Note: the PDK is modified. The flow below ran on ASAP7 with modified .lib files, in which the cells' delays, pin capacitances and power were randomly rescaled. The results are therefore not those of the original ASAP7. The other PDK files (.lef, .gds, wire RC) are unchanged.

===== src/rtl/reservation_station.sv =====
// Reservation station: an eight-slot ALU issue buffer. It captures operations from the
// register file and decoder, and it wakes operands by snooping the ALU and load/store
// result buses. Each cycle it issues the lowest-index ready operation to the ALU.
module reservation_station #(
  parameter int Entries    = 8,
  parameter int IndexWidth = 3,
  parameter int DataLength = 31,
  parameter int PcLength   = 31,
  parameter int OpLength   = 5
) (
  input  logic                clk,
  input  logic                rst,
  input  logic                is_exception_from_rob,
  input  logic                is_valid_from_decoder,
  input  logic [OpLength:0]   op_from_decoder,
  input  logic [DataLength:0] imm_from_decoder,
  input  logic [PcLength:0]   pc_from_rf,
  input  logic [DataLength:0] v1_from_rf,
  input  logic [DataLength:0] v2_from_rf,
  input  logic [PcLength:0]   q1_from_rf,
  input  logic [PcLength:0]   q2_from_rf,
  input  logic                cdb_alu_valid,
  input  logic [PcLength:0]   cdb_alu_tag,
  input  logic [DataLength:0] cdb_alu_data,
  input  logic                cdb_lsb_valid,
  input  logic [PcLength:0]   cdb_lsb_tag,
  input  logic [DataLength:0] cdb_lsb_data,
  output logic                is_full_to_decoder,
  output logic                valid_to_alu,
  output logic [OpLength:0]   op_to_alu,
  output logic [DataLength:0] v1_to_alu,
  output logic [DataLength:0] v2_to_alu,
  output logic [DataLength:0] imm_to_alu,
  output logic [PcLength:0]   pc_to_alu
);

  logic [Entries-1:0]  busy;
  logic [OpLength:0]   entry_op  [Entries];
  logic [DataLength:0] entry_imm [Entries];
  logic [PcLength:0]   entry_pc  [Entries];
  logic [DataLength:0] entry_v1  [Entries];
  logic [DataLength:0] entry_v2  [Entries];
  logic [PcLength:0]   entry_q1  [Entries];
  logic [PcLength:0]   entry_q2  [Entries];
  logic [IndexWidth:0] count;

  logic                  free_found;
  logic [IndexWidth-1:0] free_idx;
  logic                  ready_found;
  logic [IndexWidth-1:0] ready_idx;
  logic                  alloc;

  // A pending tag matches a bus only when the bus is valid and the tag is non-zero.
  // The ALU bus is tested first everywhere, so it wins when both buses carry the same tag.
  function automatic logic alu_hit(input logic [PcLength:0] q);
    return (q != '0) && cdb_alu_valid && (cdb_alu_tag == q);
  endfunction

  function automatic logic lsb_hit(input logic [PcLength:0] q);
    return (q != '0) && cdb_lsb_valid && (cdb_lsb_tag == q);
  endfunction

  assign is_full_to_decoder = (count == (IndexWidth+1)'(Entries));
  assign alloc = is_valid_from_decoder && !is_full_to_decoder && free_found;

  // Lowest-index free slot and lowest-index ready slot, both taken from registered state.
  always_comb begin
    // NOTE: every always_comb output gets a default first, otherwise paths that do not
    // assign it infer a latch; blocking '=' belongs here, and '<=' belongs in always_ff.
    free_found  = 1'b0;
    free_idx    = '0;
    ready_found = 1'b0;
    ready_idx   = '0;
    for (int i = Entries - 1; i >= 0; i--) begin
      if (!busy[i]) begin
        free_found = 1'b1;
        free_idx   = IndexWidth'(i);
      end
      if (busy[i] && entry_q1[i] == '0 && entry_q2[i] == '0) begin
        ready_found = 1'b1;
        ready_idx   = IndexWidth'(i);
      end
    end
  end

  // Flush or reset, otherwise do wakeup, issue and allocation together.
  always_ff @(posedge clk) begin
    if (rst) begin
      // NOTE: only the busy bits and the outputs need a reset. The payload arrays are
      // ignored while an entry is not busy, so they carry no reset.
      busy         <= '0;
      count        <= '0;
      valid_to_alu <= 1'b0;
      op_to_alu    <= '0;
      v1_to_alu    <= '0;
      v2_to_alu    <= '0;
      imm_to_alu   <= '0;
      pc_to_alu    <= '0;
    end else if (is_exception_from_rob) begin
      busy         <= '0;
      count        <= '0;
      valid_to_alu <= 1'b0;
    end else begin
      for (int i = 0; i < Entries; i++) begin
        if (busy[i]) begin
          if (alu_hit(entry_q1[i])) begin
            entry_v1[i] <= cdb_alu_data;
            entry_q1[i] <= '0;
          end else if (lsb_hit(entry_q1[i])) begin
            entry_v1[i] <= cdb_lsb_data;
            entry_q1[i] <= '0;
          end
          if (alu_hit(entry_q2[i])) begin
            entry_v2[i] <= cdb_alu_data;
            entry_q2[i] <= '0;
          end else if (lsb_hit(entry_q2[i])) begin
            entry_v2[i] <= cdb_lsb_data;
            entry_q2[i] <= '0;
          end
        end
      end

      valid_to_alu <= ready_found;
      if (ready_found) begin
        busy[ready_idx] <= 1'b0;
        op_to_alu       <= entry_op[ready_idx];
        v1_to_alu       <= entry_v1[ready_idx];
        v2_to_alu       <= entry_v2[ready_idx];
        imm_to_alu      <= entry_imm[ready_idx];
        pc_to_alu       <= entry_pc[ready_idx];
      end

      // The free slot is never the issuing slot, so both writes can land on the same edge.
      if (alloc) begin
        busy[free_idx]      <= 1'b1;
        entry_op[free_idx]  <= op_from_decoder;
        entry_imm[free_idx] <= imm_from_decoder;
        entry_pc[free_idx]  <= pc_from_rf;
        if (alu_hit(q1_from_rf)) begin
          entry_v1[free_idx] <= cdb_alu_data;
          entry_q1[free_idx] <= '0;
        end else if (lsb_hit(q1_from_rf)) begin
          entry_v1[free_idx] <= cdb_lsb_data;
          entry_q1[free_idx] <= '0;
        end else begin
          entry_v1[free_idx] <= v1_from_rf;
          entry_q1[free_idx] <= q1_from_rf;
        end
        if (alu_hit(q2_from_rf)) begin
          entry_v2[free_idx] <= cdb_alu_data;
          entry_q2[free_idx] <= '0;
        end else if (lsb_hit(q2_from_rf)) begin
          entry_v2[free_idx] <= cdb_lsb_data;
          entry_q2[free_idx] <= '0;
        end else begin
          entry_v2[free_idx] <= v2_from_rf;
          entry_q2[free_idx] <= q2_from_rf;
        end
      end

      count <= count + (IndexWidth+1)'(alloc) - (IndexWidth+1)'(ready_found);
    end
  end

endmodule


===== config.mk =====
export PLATFORM = asap7
export DESIGN_NAME = reservation_station
export DESIGN_NICKNAME = d
export VERILOG_FILES = /design/src/rtl/reservation_station.sv
export SDC_FILE = /design/constraint.sdc
export NUM_CORES = 2
export LEC_CHECK = 0
export BC_NLDM_LIB_FILES = /design/modified/asap7sc7p5t_AO_RVT_FF_nldm_211120.lib /design/modified/asap7sc7p5t_INVBUF_RVT_FF_nldm_220122.lib /design/modified/asap7sc7p5t_OA_RVT_FF_nldm_211120.lib /design/modified/asap7sc7p5t_SIMPLE_RVT_FF_nldm_211120.lib /design/modified/asap7sc7p5t_SEQ_RVT_FF_nldm_220123.lib
export BUFFER_PORTS_ARGS = -buffer_cell BUFx2_ASAP7_75t_R
export CORE_MARGIN = 2
export CORE_UTILIZATION = 39
export CORNER = BC
export CTS_CLUSTER_SIZE = 25
export DETAILED_ROUTE_END_ITERATION = 10
export GPL_TIMING_DRIVEN = 0
export HOLD_SLACK_MARGIN = 2.0
export PLACE_DENSITY_LB_ADDON = 0.08
export SYNTH_ARGS = -nofsm -noshare
export SYNTH_HDL_FRONTEND = slang
export SYNTH_SLANG_ARGS = --single-unit

===== constraint.sdc =====
# times in ps, capacitances in fF
create_clock -name clk -period 1460 [get_ports clk]
set_clock_uncertainty 5 [all_clocks]
set_input_delay 292 -clock clk [delete_from_list [all_inputs] [get_ports clk]]
set_output_delay 292 -clock clk [all_outputs]
set_load 2 [all_outputs]

===== asap7_excerpts/config.mk =====
# Excerpt of asap7/config.mk
# A value set with ?= is a default, which the design's own settings replace.
export DONT_USE_CELLS          = *x1p*_ASAP7* *xp*_ASAP7*
export DONT_USE_CELLS          += SDF* ICG*
export PLACE_DENSITY ?= 0.60
export MIN_ROUTING_LAYER       ?= M2
export MIN_CLK_ROUTING_LAYER   ?= M4
export MAX_ROUTING_LAYER       ?= M7

===== asap7_excerpts/tech.lef =====
# Excerpt of asap7/lef/asap7_tech_1x_201209.lef
LAYER M1
  TYPE ROUTING ;
  DIRECTION VERTICAL ;
  PITCH 0.036 ;
  WIDTH 0.018 ;
END M1
LAYER M2
  TYPE ROUTING ;
  DIRECTION HORIZONTAL ;
  WIDTH 0.018 ;
  PITCH 0.045 0.036 ;
END M2
LAYER M3
  TYPE ROUTING ;
  DIRECTION VERTICAL ;
  PITCH 0.036 ;
  WIDTH 0.018 ;
END M3
LAYER M4
  TYPE ROUTING ;
  DIRECTION HORIZONTAL ;
  PITCH 0.048 ;
  WIDTH 0.024 ;
END M4
LAYER M5
  TYPE ROUTING ;
  DIRECTION VERTICAL ;
  PITCH 0.048 ;
  WIDTH 0.024 ;
END M5
LAYER M6
  TYPE ROUTING ;
  DIRECTION HORIZONTAL ;
  PITCH 0.064 ;
  WIDTH 0.032 ;
END M6
LAYER M7
  TYPE ROUTING ;
  DIRECTION VERTICAL ;
  PITCH 0.064 ;
  WIDTH 0.032 ;
  TYPE ROUTING ;
  DIRECTION VERTICAL ;
END M7
# Excerpt of asap7/lef/asap7sc7p5t_28_R_1x_220121a.lef
SITE asap7sc7p5t
  CLASS CORE ;
  SIZE 0.054 BY 0.270 ;
END asap7sc7p5t

===== asap7_excerpts/setRC.tcl =====
# Excerpt of asap7/setRC.tcl
# kohm/um and fF/um, for estimates until the routed wires are extracted.
set_layer_rc -layer M2 -resistance 4.62311E-02 -capacitance 1.84542E-01
set_layer_rc -layer M3 -resistance 3.63251E-02 -capacitance 1.53955E-01
set_layer_rc -layer M4 -resistance 2.03083E-02 -capacitance 1.89434E-01
set_layer_rc -layer M5 -resistance 1.93005E-02 -capacitance 1.71593E-01
set_layer_rc -layer M6 -resistance 1.18619E-02 -capacitance 1.76146E-01
set_layer_rc -layer M7 -resistance 1.25311E-02 -capacitance 1.47030E-01
set_wire_rc -signal -resistance 3.23151E-02 -capacitance 1.73323E-01
set_wire_rc -clock -resistance 5.13971E-02 -capacitance 1.44549E-01

===== asap7_excerpts/modified/cells.lib =====
/* Modified .lib (not the original ASAP7 values) */
/* An excerpt, not the whole library; the values are the modified ones that the flow read. It holds,
   for a selection of cell families, the type with the most total area after synthesis. It also
   covers part of the worst setup path after layout. Delay tables are given for some arcs of that
   path, cut to the rows and columns near its slews and loads. Where several tables fit an arc's
   edges, the slowest sets its delay; tables that set no delay on this path are left out. Further
   tables are examples, with their first few index points only. Units and nominal conditions, the
   same in each file, are given once. Other cells, attributes and tables are omitted. */
/* /design/modified/asap7sc7p5t_AO_RVT_FF_nldm_211120.lib (modified) */
library (asap7sc7p5t_AO_RVT_FF_nldm_211120) {
  delay_model : table_lookup;
  capacitive_load_unit (1,ff);
  leakage_power_unit : "1pW";
  time_unit : "1ps";
  voltage_unit : "1V";
  nom_voltage : 0.77;
  lu_table_template (delay_template_7x7_x1) {
    variable_1 : input_net_transition;
    variable_2 : total_output_net_capacitance;
  }
  power_lut_template (power_template_7x7_x1) {
    variable_1 : input_transition_time;
    variable_2 : total_output_net_capacitance;
  }
  cell (AO21x1_ASAP7_75t_R) {
    area : 0.08748;
    leakage_power () {
      value : 194.376;
    }
    pin (Y) {
      direction : output;
      function : "(A1 * A2) + (B)";
      max_capacitance : 46.08;
      timing () {
        related_pin : "B";
        timing_sense : positive_unate;
        timing_type : combinational;
        when : "(!A1 * A2)";
        cell_fall (delay_template_7x7_x1) {
          index_1 ("40, 80, 160");
          index_2 ("0.72, 1.44, 2.88");
          values ( \
            "35.7622, 39.5877, 46.071", \
            "43.8058, 47.8144, 54.5135", \
            "56.3974, 60.7853, 67.7764" \
          );
        }
      }
      internal_power () {
        related_pin : "B";
        when : "(!A1 * !A2)";
        rise_power (power_template_7x7_x1) {
          index_1 ("5, 10, 20");
          index_2 ("0.72, 1.44");
          values ( \
            "0.102142, 0.106947", \
            "0.0972372, 0.101191", \
            "0.0943656, 0.0979498" \
          );
        }
      }
    }
    pin (A1) {
      direction : input;
      capacitance : 0.824611;
      rise_capacitance : 0.824611;
      fall_capacitance : 0.813424;
    }
    pin (A2) {
      direction : input;
      capacitance : 0.84345;
      rise_capacitance : 0.84345;
      fall_capacitance : 0.843221;
    }
    pin (B) {
      direction : input;
      capacitance : 0.843836;
      rise_capacitance : 0.833668;
      fall_capacitance : 0.843836;
    }
  }
}
/* /design/modified/asap7sc7p5t_INVBUF_RVT_FF_nldm_220122.lib (modified) */
library (asap7sc7p5t_INVBUF_RVT_FF_nldm_211120) {
  lu_table_template (delay_template_7x7_x1) {
    variable_1 : input_net_transition;
    variable_2 : total_output_net_capacitance;
  }
  cell (BUFx2_ASAP7_75t_R) {
    area : 0.0729;
    leakage_power () {
      value : 147.864;
    }
    pin (Y) {
      direction : output;
      function : "A";
      max_capacitance : 92.16;
      timing () {
        related_pin : "A";
        timing_sense : positive_unate;
        timing_type : combinational;
        cell_fall (delay_template_7x7_x1) {
          index_1 ("5, 10, 20");
          index_2 ("5.76, 11.52, 23.04");
          values ( \
            "20.5863, 27.9448, 42.211", \
            "22.2932, 29.6495, 43.9315", \
            "25.6184, 32.93, 47.2041" \
          );
        }
      }
    }
    pin (A) {
      direction : input;
      capacitance : 0.8194;
      rise_capacitance : 0.8194;
      fall_capacitance : 0.818923;
    }
  }
  cell (INVx1_ASAP7_75t_R) {
    area : 0.04374;
    leakage_power () {
      value : 70.7772;
    }
    pin (Y) {
      direction : output;
      function : "!A";
      max_capacitance : 46.08;
      timing () {
        related_pin : "A";
        timing_sense : negative_unate;
        timing_type : combinational;
        cell_fall (delay_template_7x7_x1) {
          index_1 ("80, 160");
          index_2 ("11.52, 23.04");
          values ( \
            "91.2202, 137.801", \
            "119.434, 180" \
          );
        }
      }
    }
    pin (A) {
      direction : input;
      capacitance : 0.69739;
      rise_capacitance : 0.697352;
      fall_capacitance : 0.69739;
    }
  }
}
/* /design/modified/asap7sc7p5t_OA_RVT_FF_nldm_211120.lib (modified) */
library (asap7sc7p5t_OA_RVT_FF_nldm_211120) {
  lu_table_template (delay_template_7x7_x1) {
    variable_1 : input_net_transition;
    variable_2 : total_output_net_capacitance;
  }
  cell (OA211x2_ASAP7_75t_R) {
    area : 0.11664;
    leakage_power () {
      value : 186.779;
    }
    pin (Y) {
      direction : output;
      function : "(A1 * B * C) + (A2 * B * C)";
      max_capacitance : 92.16;
    }
    pin (A1) {
      direction : input;
      capacitance : 0.811749;
      rise_capacitance : 0.804958;
      fall_capacitance : 0.811749;
    }
    pin (A2) {
      direction : input;
      capacitance : 0.855629;
      rise_capacitance : 0.855101;
      fall_capacitance : 0.855629;
    }
    pin (B) {
      direction : input;
      capacitance : 0.655525;
      rise_capacitance : 0.655525;
      fall_capacitance : 0.645436;
    }
    pin (C) {
      direction : input;
      capacitance : 0.670891;
      rise_capacitance : 0.670891;
      fall_capacitance : 0.658713;
    }
  }
  cell (OA31x2_ASAP7_75t_R) {
    area : 0.2187;
    pin (Y) {
      direction : output;
      function : "(A1 * B1) + (A2 * B1) + (A3 * B1)";
      max_capacitance : 92.16;
      timing () {
        related_pin : "B1";
        timing_sense : positive_unate;
        timing_type : combinational;
        when : "(A1 * !A2 * !A3)";
        cell_rise (delay_template_7x7_x1) {
          index_1 ("40, 80");
          index_2 ("1.44, 2.88");
          values ( \
            "27.7662, 30.6258", \
            "32.8396, 35.7907" \
          );
        }
      }
    }
    pin (A1) {
      direction : input;
      capacitance : 1.46529;
      rise_capacitance : 1.4381;
      fall_capacitance : 1.46529;
    }
    pin (A2) {
      direction : input;
      capacitance : 1.47175;
      rise_capacitance : 1.44788;
      fall_capacitance : 1.47175;
    }
    pin (A3) {
      direction : input;
      capacitance : 1.73803;
      rise_capacitance : 1.73803;
      fall_capacitance : 1.73565;
    }
    pin (B1) {
      direction : input;
      capacitance : 0.834246;
      rise_capacitance : 0.834246;
      fall_capacitance : 0.82296;
    }
  }
}
/* /design/modified/asap7sc7p5t_SIMPLE_RVT_FF_nldm_211120.lib (modified) */
library (asap7sc7p5t_SIMPLE_RVT_FF_nldm_250407) {
  lu_table_template (delay_template_7x7) {
    variable_1 : input_net_transition;
    variable_2 : total_output_net_capacitance;
  }
  power_lut_template (power_template_7x7) {
    variable_1 : input_transition_time;
    variable_2 : total_output_net_capacitance;
  }
  cell (AND2x2_ASAP7_75t_R) {
    area : 0.08748;
    cell_leakage_power : 199.229;
    leakage_power () {
      value : 199.229;
    }
    pin (Y) {
      direction : output;
      function : "(A * B)";
      max_capacitance : 92.16;
      timing () {
        related_pin : "A";
        timing_sense : positive_unate;
        timing_type : combinational;
        cell_rise (delay_template_7x7) {
          index_1 ("5, 10");
          index_2 ("1.44, 2.88");
          values ( \
            "26.974, 31.5928", \
            "28.7745, 33.3888" \
          );
        }
      }
    }
    pin (A) {
      direction : input;
      capacitance : 0.791738;
      rise_capacitance : 0.791738;
      fall_capacitance : 0.77593;
    }
    pin (B) {
      direction : input;
      capacitance : 0.807815;
      rise_capacitance : 0.806595;
      fall_capacitance : 0.807815;
    }
  }
  cell (FAx1_ASAP7_75t_R) {
    area : 0.20412;
    cell_leakage_power : 199.239;
    leakage_power () {
      value : 199.239;
    }
    pin (CON) {
      direction : output;
      function : "(!A * !B) + (!A * !CI) + (!B * !CI)";
      max_capacitance : 46.08;
      timing () {
        related_pin : "A";
        timing_sense : negative_unate;
        timing_type : combinational;
        cell_rise (delay_template_7x7) {
          index_1 ("5, 10");
          index_2 ("0.72, 1.44, 2.88");
          values ( \
            "15.3102, 19.4303, 27.5799", \
            "16.7864, 20.9204, 29.0942" \
          );
        }
      }
    }
    pin (SN) {
      direction : output;
      function : "(A * B * !CI) + (A * !B * CI) + (!A * B * CI) + (!A * !B * !CI)";
      max_capacitance : 46.08;
    }
    pin (A) {
      direction : input;
      capacitance : 2.81973;
      rise_capacitance : 2.81973;
      fall_capacitance : 2.81713;
    }
    pin (B) {
      direction : input;
      capacitance : 3.09393;
      rise_capacitance : 3.08942;
      fall_capacitance : 3.09393;
    }
    pin (CI) {
      direction : input;
      capacitance : 2.27878;
      rise_capacitance : 2.27568;
      fall_capacitance : 2.27878;
    }
  }
  cell (NAND2x1_ASAP7_75t_R) {
    area : 0.08748;
    cell_leakage_power : 151.157;
    leakage_power () {
      value : 151.157;
    }
    pin (Y) {
      direction : output;
      function : "(!A) + (!B)";
      max_capacitance : 46.08;
      timing () {
        related_pin : "B";
        timing_sense : negative_unate;
        timing_type : combinational;
        cell_rise (delay_template_7x7) {
          index_1 ("40, 80");
          index_2 ("0.72, 1.44");
          values ( \
            "24.3934, 31.0917", \
            "33.3968, 42.2166" \
          );
        }
      }
    }
    pin (A) {
      direction : input;
      capacitance : 1.55373;
      rise_capacitance : 1.55373;
      fall_capacitance : 1.50525;
    }
    pin (B) {
      direction : input;
      capacitance : 1.55599;
      rise_capacitance : 1.55367;
      fall_capacitance : 1.55599;
    }
  }
  cell (NOR2x1_ASAP7_75t_R) {
    area : 0.08748;
    cell_leakage_power : 92.2045;
    leakage_power () {
      value : 92.2045;
    }
    pin (Y) {
      direction : output;
      function : "(!A * !B)";
      max_capacitance : 46.08;
      internal_power () {
        related_pin : "B";
        rise_power (power_template_7x7) {
          index_1 ("5, 10, 20");
          index_2 ("0.72, 1.44");
          values ( \
            "0.524499, 0.536621", \
            "0.511023, 0.521075", \
            "0.508641, 0.513742" \
          );
        }
      }
    }
    pin (A) {
      direction : input;
      capacitance : 1.20928;
      rise_capacitance : 1.16855;
      fall_capacitance : 1.20928;
    }
    pin (B) {
      direction : input;
      capacitance : 1.22565;
      rise_capacitance : 1.22565;
      fall_capacitance : 1.22348;
    }
  }
  cell (NOR2x2_ASAP7_75t_R) {
    area : 0.1458;
    pin (Y) {
      direction : output;
      function : "(!A * !B)";
      max_capacitance : 92.16;
      timing () {
        related_pin : "B";
        timing_sense : negative_unate;
        timing_type : combinational;
        cell_rise (delay_template_7x7) {
          index_1 ("80, 160, 320");
          index_2 ("11.52, 23.04");
          values ( \
            "72.2999, 106.406", \
            "93.905, 138.86", \
            "122.219, 181.326" \
          );
        }
      }
    }
    pin (A) {
      direction : input;
      capacitance : 2.34022;
      rise_capacitance : 2.26305;
      fall_capacitance : 2.34022;
    }
    pin (B) {
      direction : input;
      capacitance : 2.4715;
      rise_capacitance : 2.4715;
      fall_capacitance : 2.46682;
    }
  }
  cell (OR4x1_ASAP7_75t_R) {
    area : 0.10206;
    cell_leakage_power : 102.435;
    leakage_power () {
      value : 102.435;
    }
    pin (Y) {
      direction : output;
      function : "(A) + (B) + (C) + (D)";
      max_capacitance : 46.08;
      timing () {
        related_pin : "A";
        timing_sense : positive_unate;
        timing_type : combinational;
        cell_fall (delay_template_7x7) {
          index_1 ("10, 20, 40");
          index_2 ("0.72, 1.44");
          values ( \
            "41.8583, 47.1553", \
            "46.835, 52.1062", \
            "55.8094, 61.2665" \
          );
        }
      }
    }
    pin (A) {
      direction : input;
      capacitance : 0.991964;
      rise_capacitance : 0.991964;
      fall_capacitance : 0.989624;
    }
    pin (B) {
      direction : input;
      capacitance : 0.926604;
      rise_capacitance : 0.909237;
      fall_capacitance : 0.926604;
    }
    pin (C) {
      direction : input;
      capacitance : 0.924624;
      rise_capacitance : 0.905496;
      fall_capacitance : 0.924624;
    }
    pin (D) {
      direction : input;
      capacitance : 0.951969;
      rise_capacitance : 0.931172;
      fall_capacitance : 0.951969;
    }
  }
  cell (XOR2x2_ASAP7_75t_R) {
    area : 0.16038;
    cell_leakage_power : 214.499;
    leakage_power () {
      value : 214.499;
    }
    pin (Y) {
      direction : output;
      function : "(A * !B) + (!A * B)";
      max_capacitance : 92.16;
      timing () {
        related_pin : "A";
        timing_sense : non_unate;
        timing_type : combinational;
        cell_rise (delay_template_7x7) {
          index_1 ("5, 10, 20");
          index_2 ("1.44, 2.88");
          values ( \
            "40.3699, 44.888", \
            "42.9343, 47.4596", \
            "47.3941, 51.9232" \
          );
        }
      }
    }
    pin (A) {
      direction : input;
      capacitance : 1.31449;
      rise_capacitance : 1.21271;
      fall_capacitance : 1.31449;
    }
    pin (B) {
      direction : input;
      capacitance : 1.4279;
      rise_capacitance : 1.4279;
      fall_capacitance : 1.41926;
    }
  }
}
/* /design/modified/asap7sc7p5t_SEQ_RVT_FF_nldm_220123.lib (modified) */
library (asap7sc7p5t_SEQ_RVT_FF_nldm_220123) {
  lu_table_template (delay_template_7x7) {
    variable_1 : input_net_transition;
    variable_2 : total_output_net_capacitance;
  }
  power_lut_template (passive_power_template_7x1) {
    variable_1 : input_transition_time;
  }
  cell (DFFHQNx1_ASAP7_75t_R) {
    area : 0.2916;
    leakage_power () {
      value : 182.345;
    }
    pin (QN) {
      direction : output;
      function : "IQN";
      max_capacitance : 46.08;
      timing () {
        related_pin : "CLK";
        timing_sense : non_unate;
        timing_type : rising_edge;
        cell_rise (delay_template_7x7) {
          index_1 ("5, 10");
          index_2 ("0.72, 1.44");
          values ( \
            "52.6576, 57.8545", \
            "55.1114, 60.2461" \
          );
        }
      }
    }
    pin (CLK) {
      direction : input;
      capacitance : 0.595091;
      rise_capacitance : 0.589892;
      fall_capacitance : 0.595091;
      internal_power () {
        when : "(!D * !QN)";
        fall_power (passive_power_template_7x1) {
          index_1 ("5, 10, 20");
          values ( \
            "0.715339, 0.709565, 0.704426" \
          );
        }
      }
    }
    pin (D) {
      direction : input;
      capacitance : 0.708339;
      rise_capacitance : 0.708339;
      fall_capacitance : 0.705952;
    }
    ff (IQN,IQNN) {
      clocked_on : "CLK";
      next_state : "!D";
    }
  }
}

(results with the modified .lib)
Yosys cells after proc, flatten, opt, wreduce, memory -nomap -nowiden
Memory sizes are Yosys's and may differ from the RTL's. A register that Yosys moved wholly into a read port is not among the register bits.
Cells that the tools add are included.
Operators by class
  reduce and logical (&&, ||, !) cells: 129
  eq/ne operators: 37
  shift-type cells: 0
  $add $sub $neg: 2
  multiplexer cells: 294
  bitwise operators: 44
  div/mod/pow operators: 0
  magnitude comparators: 4
  multipliers: 0
Operators with widths (count)
  2-to-1 mux 32 bit: 40
  == test 32 bit: 36
  nonzero test 32 bit: 18
  logical NOT 32 bit: 16
  2-to-1 mux 1 bit: 232
  logical AND 1 bit: 92
  2-to-1 mux 3 bit: 16
  OR 1 bit: 40
  2-to-1 mux 8 bit: 4
  AND 8 bit: 1
  < comparator 3 x 4 -> 1 bit, second input constant: 2
  NOT 8 bit: 1
  OR 8 bit: 1
  demux 1 bit (select 3 bit): 2
  greater-or-equal comparator 3 x 1 -> 1 bit, second input constant: 2
  adder 4 x 1 -> 4 bit: 1
  == test 4 bit, second input constant: 1
  subtractor 4 x 1 -> 4 bit: 1
  AND reduction 2 bit: 1
  OR reduction 2 bit: 1
  logical NOT 1 bit: 1
  NOT 1 bit: 1
Word-level totals
  logic and storage cells: 520
  memories kept: 7
  input bits: 332
  flip-flop bits (word level): 13
  ROM bits: 0
  RAM bits: 1584
  latch bits: 0
Memory list
  entry_imm: words 8, bits a word 32, rd ports 1, clocked after memory_dff 1, write ports 1, line 39  | logic [DataLength:0] entry_imm [Entries];
  entry_pc: words 8, bits a word 32, rd ports 1, clocked after memory_dff 1, write ports 1, line 40  | logic [PcLength:0] entry_pc [Entries];
  entry_q1: words 8, bits a word 32, rd ports 8, clocked after memory_dff 0, write ports 9, line 43  | logic [PcLength:0] entry_q1 [Entries];
  entry_q2: words 8, bits a word 32, rd ports 8, clocked after memory_dff 0, write ports 9, line 44  | logic [PcLength:0] entry_q2 [Entries];
  entry_v1: words 8, bits a word 32, rd ports 1, clocked after memory_dff 1, write ports 9, line 41  | logic [DataLength:0] entry_v1 [Entries];
  entry_v2: words 8, bits a word 32, rd ports 1, clocked after memory_dff 1, write ports 9, line 42  | logic [DataLength:0] entry_v2 [Entries];
  1 more memories

Depth between registers and ports, before layout
  depth after elaboration: 22
  mapped depth: 15
  gate-level depth less buffers: 12

Least setup slack after synthesis
OpenSTA, ideal clock, no wires.
  path type: input port to flip-flop
  start point: input port cdb_alu_tag[24]
  end point: memory entry_v2[6][10] in the netlist's numbering
  slack: 624.3 ps
  cell stages on the path: 12
  data required time: 1436.9 ps
  data arrival time: 812.6 ps
  path buffers: 3
  path through: BUFx3 XNOR2x2 OR4x1 OR5x1 OR5x1 OR5x2 NAND2x2 AND2x4 BUFx6f BUFx6f AOI211x1 AO21x1
RTL lines
  start: declaration: line 23  | input logic [PcLength:0] cdb_alu_tag,
  end: declaration: line 42

Cells and area after synthesis, for the excerpt's cell types
Instances and area
  DFFHQNx1: count 1731, area 504.760 µm²
  AO21x1: count 1638, area 143.292 µm²
  NOR2x1: count 1058, area 92.554 µm²
  BUFx2: count 1192, area 86.897 µm²
  OA211x2: count 730, area 85.147 µm²
  NAND2x1: count 748, area 65.435 µm²
  XOR2x2: count 352, area 56.454 µm²
  INVx1: count 1245, area 54.456 µm²
  AND2x2: count 415, area 36.304 µm²
  OR4x1: count 157, area 16.023 µm²
  OA31x2: count 33, area 7.217 µm²
  NOR2x2: count 5, area 0.729 µm²
  FAx1: count 1, area 0.204 µm²
  types not in the excerpt (37): count 3034, area 373.904 µm²
  all cells: count 12339, area 1523.377 µm²

Slew, load and delay along the final worst setup path
With extracted wires. A load is pins plus wire; the timer also models wire resistance, so a delay can differ from the table's value at that load.
Launch
  path type: input port to flip-flop
  input arrival: 292.0 ps
Arcs
  BUFx3: arc A to Y, transitions rise to rise, wire delay to the input 0.1 ps, input slew 0.3 ps, fanout 10, load capacitance 23.87 fF, cell delay 22.1 ps, arrival at the output 314.1 ps
  INVx1: arc A to Y, transitions rise to fall, wire delay to the input 22.3 ps, input slew 87.8 ps, fanout 7, load capacitance 17.50 fF, cell delay 116.5 ps, arrival at the output 452.9 ps
  AO22x1: arc B1 to Y, transitions fall to fall, wire delay to the input 1.5 ps, input slew 179.8 ps, fanout 1, load capacitance 1.12 fF, cell delay 81.5 ps, arrival at the output 535.9 ps
  OR4x1: arc A to Y, transitions fall to fall, wire delay to the input 0.1 ps, input slew 22.9 ps, fanout 1, load capacitance 1.01 fF, cell delay 50.2 ps, arrival at the output 586.2 ps
  OR5x2: arc C to Y, transitions fall to fall, wire delay to the input 0.1 ps, input slew 21.0 ps, fanout 6, load capacitance 26.51 fF, cell delay 124.0 ps, arrival at the output 710.3 ps
  NOR2x2: arc B to Y, transitions fall to rise, wire delay to the input 35.5 ps, input slew 191.6 ps, fanout 6, load capacitance 12.85 fF, cell delay 103.2 ps, arrival at the output 849.1 ps
  BUFx2: arc A to Y, transitions rise to rise, wire delay to the input 6.9 ps, input slew 148.3 ps, fanout 10, load capacitance 17.88 fF, cell delay 51.1 ps, arrival at the output 907.0 ps
  AOI211x1: arc A2 to Y, transitions rise to fall, wire delay to the input 12.0 ps, input slew 75.7 ps, fanout 1, load capacitance 5.00 fF, cell delay 82.0 ps, arrival at the output 1001.0 ps
  AO21x1: arc B to Y, transitions fall to fall, wire delay to the input 1.5 ps, input slew 111.0 ps, fanout 1, load capacitance 1.02 fF, cell delay 50.4 ps, arrival at the output 1052.9 ps
  BUFx2: arc A to Y, transitions fall to fall, wire delay to the input 0.1 ps, input slew 18.9 ps, fanout 8, load capacitance 15.32 fF, cell delay 33.7 ps, arrival at the output 1086.7 ps
  NAND2x1: arc B to Y, transitions fall to rise, wire delay to the input 6.7 ps, input slew 51.9 ps, fanout 1, load capacitance 1.05 fF, cell delay 30.4 ps, arrival at the output 1123.7 ps
  OA31x2: arc B1 to Y, transitions rise to rise, wire delay to the input 0.1 ps, input slew 47.9 ps, fanout 1, load capacitance 1.22 fF, cell delay 28.3 ps, arrival at the output 1152.1 ps
  AO21x1: arc A2 to Y, transitions rise to rise, wire delay to the input 0.1 ps, input slew 10.0 ps, fanout 1, load capacitance 0.94 fF, cell delay 24.1 ps, arrival at the output 1176.4 ps
End of the path
  data arrival time: 1176.5 ps
  data required time: 1548.9 ps
  slack: 372.4 ps

(results with the modified .lib)
==> results.md <==
* Outcome: completed
* Switching power total at 1270 uW
* Commonest non-fill, non-tap cells in the layout: DFFHQNx1 (1731), AO21x1 (1638), BUFx2 (1634), INVx1 (1257), NOR2x1 (1058)
* Reg power frac at 45.6%
* Endpoints failing setup at 0
* Hpwl dp at 58.3 mm
* Root Driver: BUFx16f
* Critical path required time at 1549 ps
* Final Core Density at 41.7%
* Effective utilization at floorplan at 39.3%
* Clk pwr share at 36.9%
* Clock-pin slew on the worst setup and hold paths at 17 ps
* Post-Route WL at 77.6 mm
* Via Count at 139000
* Max_cap viols at 0
* Yosys warns at 1
* Minimum clock period at 1088 ps
* VDD IR max at 1.70 mV
* Die H at 66.5 um
* Hold_buf cts at 0
* Fin Setup TNS at 0 ps
* ANT cells at 0
* Gate power share at 17.5%
* Routability Congestion at 0.729
* Mean Syn Cell Area at 0.123 um^2
* # IOs at 468
* PD cells at 2610 nW/um^2
* Die Wd at 66.5 um
* Leak at 1.92 uW
* Cell Rows at 230
* TritonCTS clock tree: done
* Post_cts resized at 0
* Area grow syn2layout at 6.16%
* Achievable frequency at 0.919 GHz
* Most common cell after layout, fill and taps aside: DFFHQNx1
* Sequential cell area at 505 um^2
* Gr usage total at 19.9%
* Sw Ratio at 30.2%
* # fillers at 19800
* Multi-input gate area at 874 um^2
* Synth top area cells: DFFHQNx1 (33%), AO21x1 (9.4%), NOR2x1 (6.1%)
* Fin. Hold Viols at 0
* Sequential fraction of the synthesis area at 33.1%
* Fin crit share at 74.5%
* Grt total ovfl at 0
* CORE AREA at 3880 um^2
* H-tree depth at 3
* Power Internal at 2950 uW
* Vias per cell at 10.3
* Share of layout cells above drive strength 1 at 33.2%
* RSZ-0062 raised after global routing: false
* Pre-Repair DR Iteration Count at 7
* Hold Path Class: reg -> reg
* Die area at 4420 um^2
* Slew HR at 6.77%
* Buffers on Ports at 442
* Global-route wire length before repair at 97.2 mm
* Synthesized netlist cell count at 12300
* Nets at 13200
* Top cell type's share of synthesized area at 33.1%
* Mapped Nets at 12700
* Cell variety after synth at 50
* Crit-path max FO at 10
* Latest clock arrival within the worst-skew pair at 123 ps
* Mapped cell area at 1520 um^2
* Critical Path Start Type: input pin
* FF+latch count, synth at 1731
* Routed length per instance at 5.71 um
* Initial DRC count at 3649
* Largest net degree at the start of global routing at 26
* Routed Antenna Nets at 0
* Worst Tran Pin Value at 298 ps
* Vias in the first global route at 110000
* Dominant cell type by area after synthesis: DFFHQNx1
* Arr. time, crit path at 1176 ps
* Clock sink count at 1731
* Crit. End Element: flip-flop
* TritonCTS buffer count at 86
* Post-CTS Setup Inserts at 0
* Maximum buffer depth of the clock tree at 4
* WS Path Type: in -> reg
* Final Max Tran Viols at 0
* Remaining DRCs at 0
sequential cells by signal (all words and copies together), names as in the netlist:
name          count
entry_imm       256
entry_v1        256
imm_to_alu       32
op_to_alu         6
entry_op         48
v1_to_alu        32
entry_q2        256
busy              8
pc_to_alu        32
valid_to_alu      1
v2_to_alu        32
entry_v2        256
count             4
entry_pc        256
entry_q1        256
layer usage:
layer / wire (um) / global-route usage, %
M2: 24900 / 40.3
M3: 34400 / 37.9
M7: 9 / 0.00372
M4: 12300 / 10.8
M5: 5800 / 8.80
M6: 176 / 0.133
path summary, 6_finish.rpt:
kind / startpoint / endpoint / slack, ps / cells after the start
setup reg to reg: busy[4] / entry_v1[4][18] / 584 / 11
hold / removal: entry_v2[6][26] / entry_v2[6][26] / 61 / 1
setup / recovery: cdb_lsb_tag[31] / entry_v1[7][30] / 372 / 13
hold reg to reg: entry_v2[6][26] / entry_v2[6][26] / 61 / 1
power by group through the flow:
stage	combinational [uW]	clock, uW	sequential (uW)
final	741	1560	1930
after global routing	744	1590	1930
after CTS	719	1540	1930
after detailed placement	717	0	1990
after global placement	714	0	1990
after floorplan	547	0	1990
per-stage QoR:
stage               hold slack (ps)  cells  instance area [um^2]  setup WS, ps  total power (uW)
floorplan                      59.0  12300                  1520           624              2530
global placement               60.7  13500                  1580           296              2710
detailed placement             60.9  13500                  1580           299              2710
CTS                            61.3  13600                  1620           442              4190
global route                   62.0  13600                  1620           405              4260
finish                         61.3  13600                  1620           372              4220
synth_stat cells, drive strengths merged:
cell       n
AND2     416
AND3     238
AND4     220
AND5     115
AO21    1638
AO22     187
AO221    143
AO222      9
AO32     384
AO33       2
AOI21     72
AOI211   256
AOI22     31
AOI221     8
BUF     1227
DFFHQN  1731
FA         1
INV     1253
NAND2    755
NAND3     12
NOR2    1063
NOR3       5
OA21     486
OA211    730
OA22      24
OA222      9
OA31      33
OA33       1
OAI21    108
OAI22     94
OR2       83
OR3       95
OR4      159
OR5       72
XNOR2    327
XOR2     352
critical path: stages:
cell,delay (ps)
BUFx3,22
INVx1,117
AO22x1,82
OR4x1,50
OR5x2,124
NOR2x2,103
BUFx2,51
AOI211x1,82
AO21x1,50
BUFx2,34
NAND2x1,30
OA31x2,28
AO21x1,24
layout make-up:
| cell class | count | area share, % |
|---|---|---|
| sequential | 1731 | 31.2 |
| multi-input combinational | 8128 | 54.0 |
| clock buffer | 99 | 2.41 |
| inverter | 1253 | 3.40 |
| buffer | 1227 | 5.57 |
| tap | 692 | 1.25 |
| timing repair buffer | 444 | 2.01 |
| clock inverter | 24 | 0.137 |
cell families after synthesis:
logic type               share of synthesized area, %
adder cells (fa/ha/maj)                        0.0134
XOR/XNOR                                         7.15
flip-flops                                       33.1
AO/OA/AOI/OAI                                    30.7
AND/OR/NAND/NOR                                  19.4
buffers and inverters                            9.52
Power figures use the tool's default switching activity.
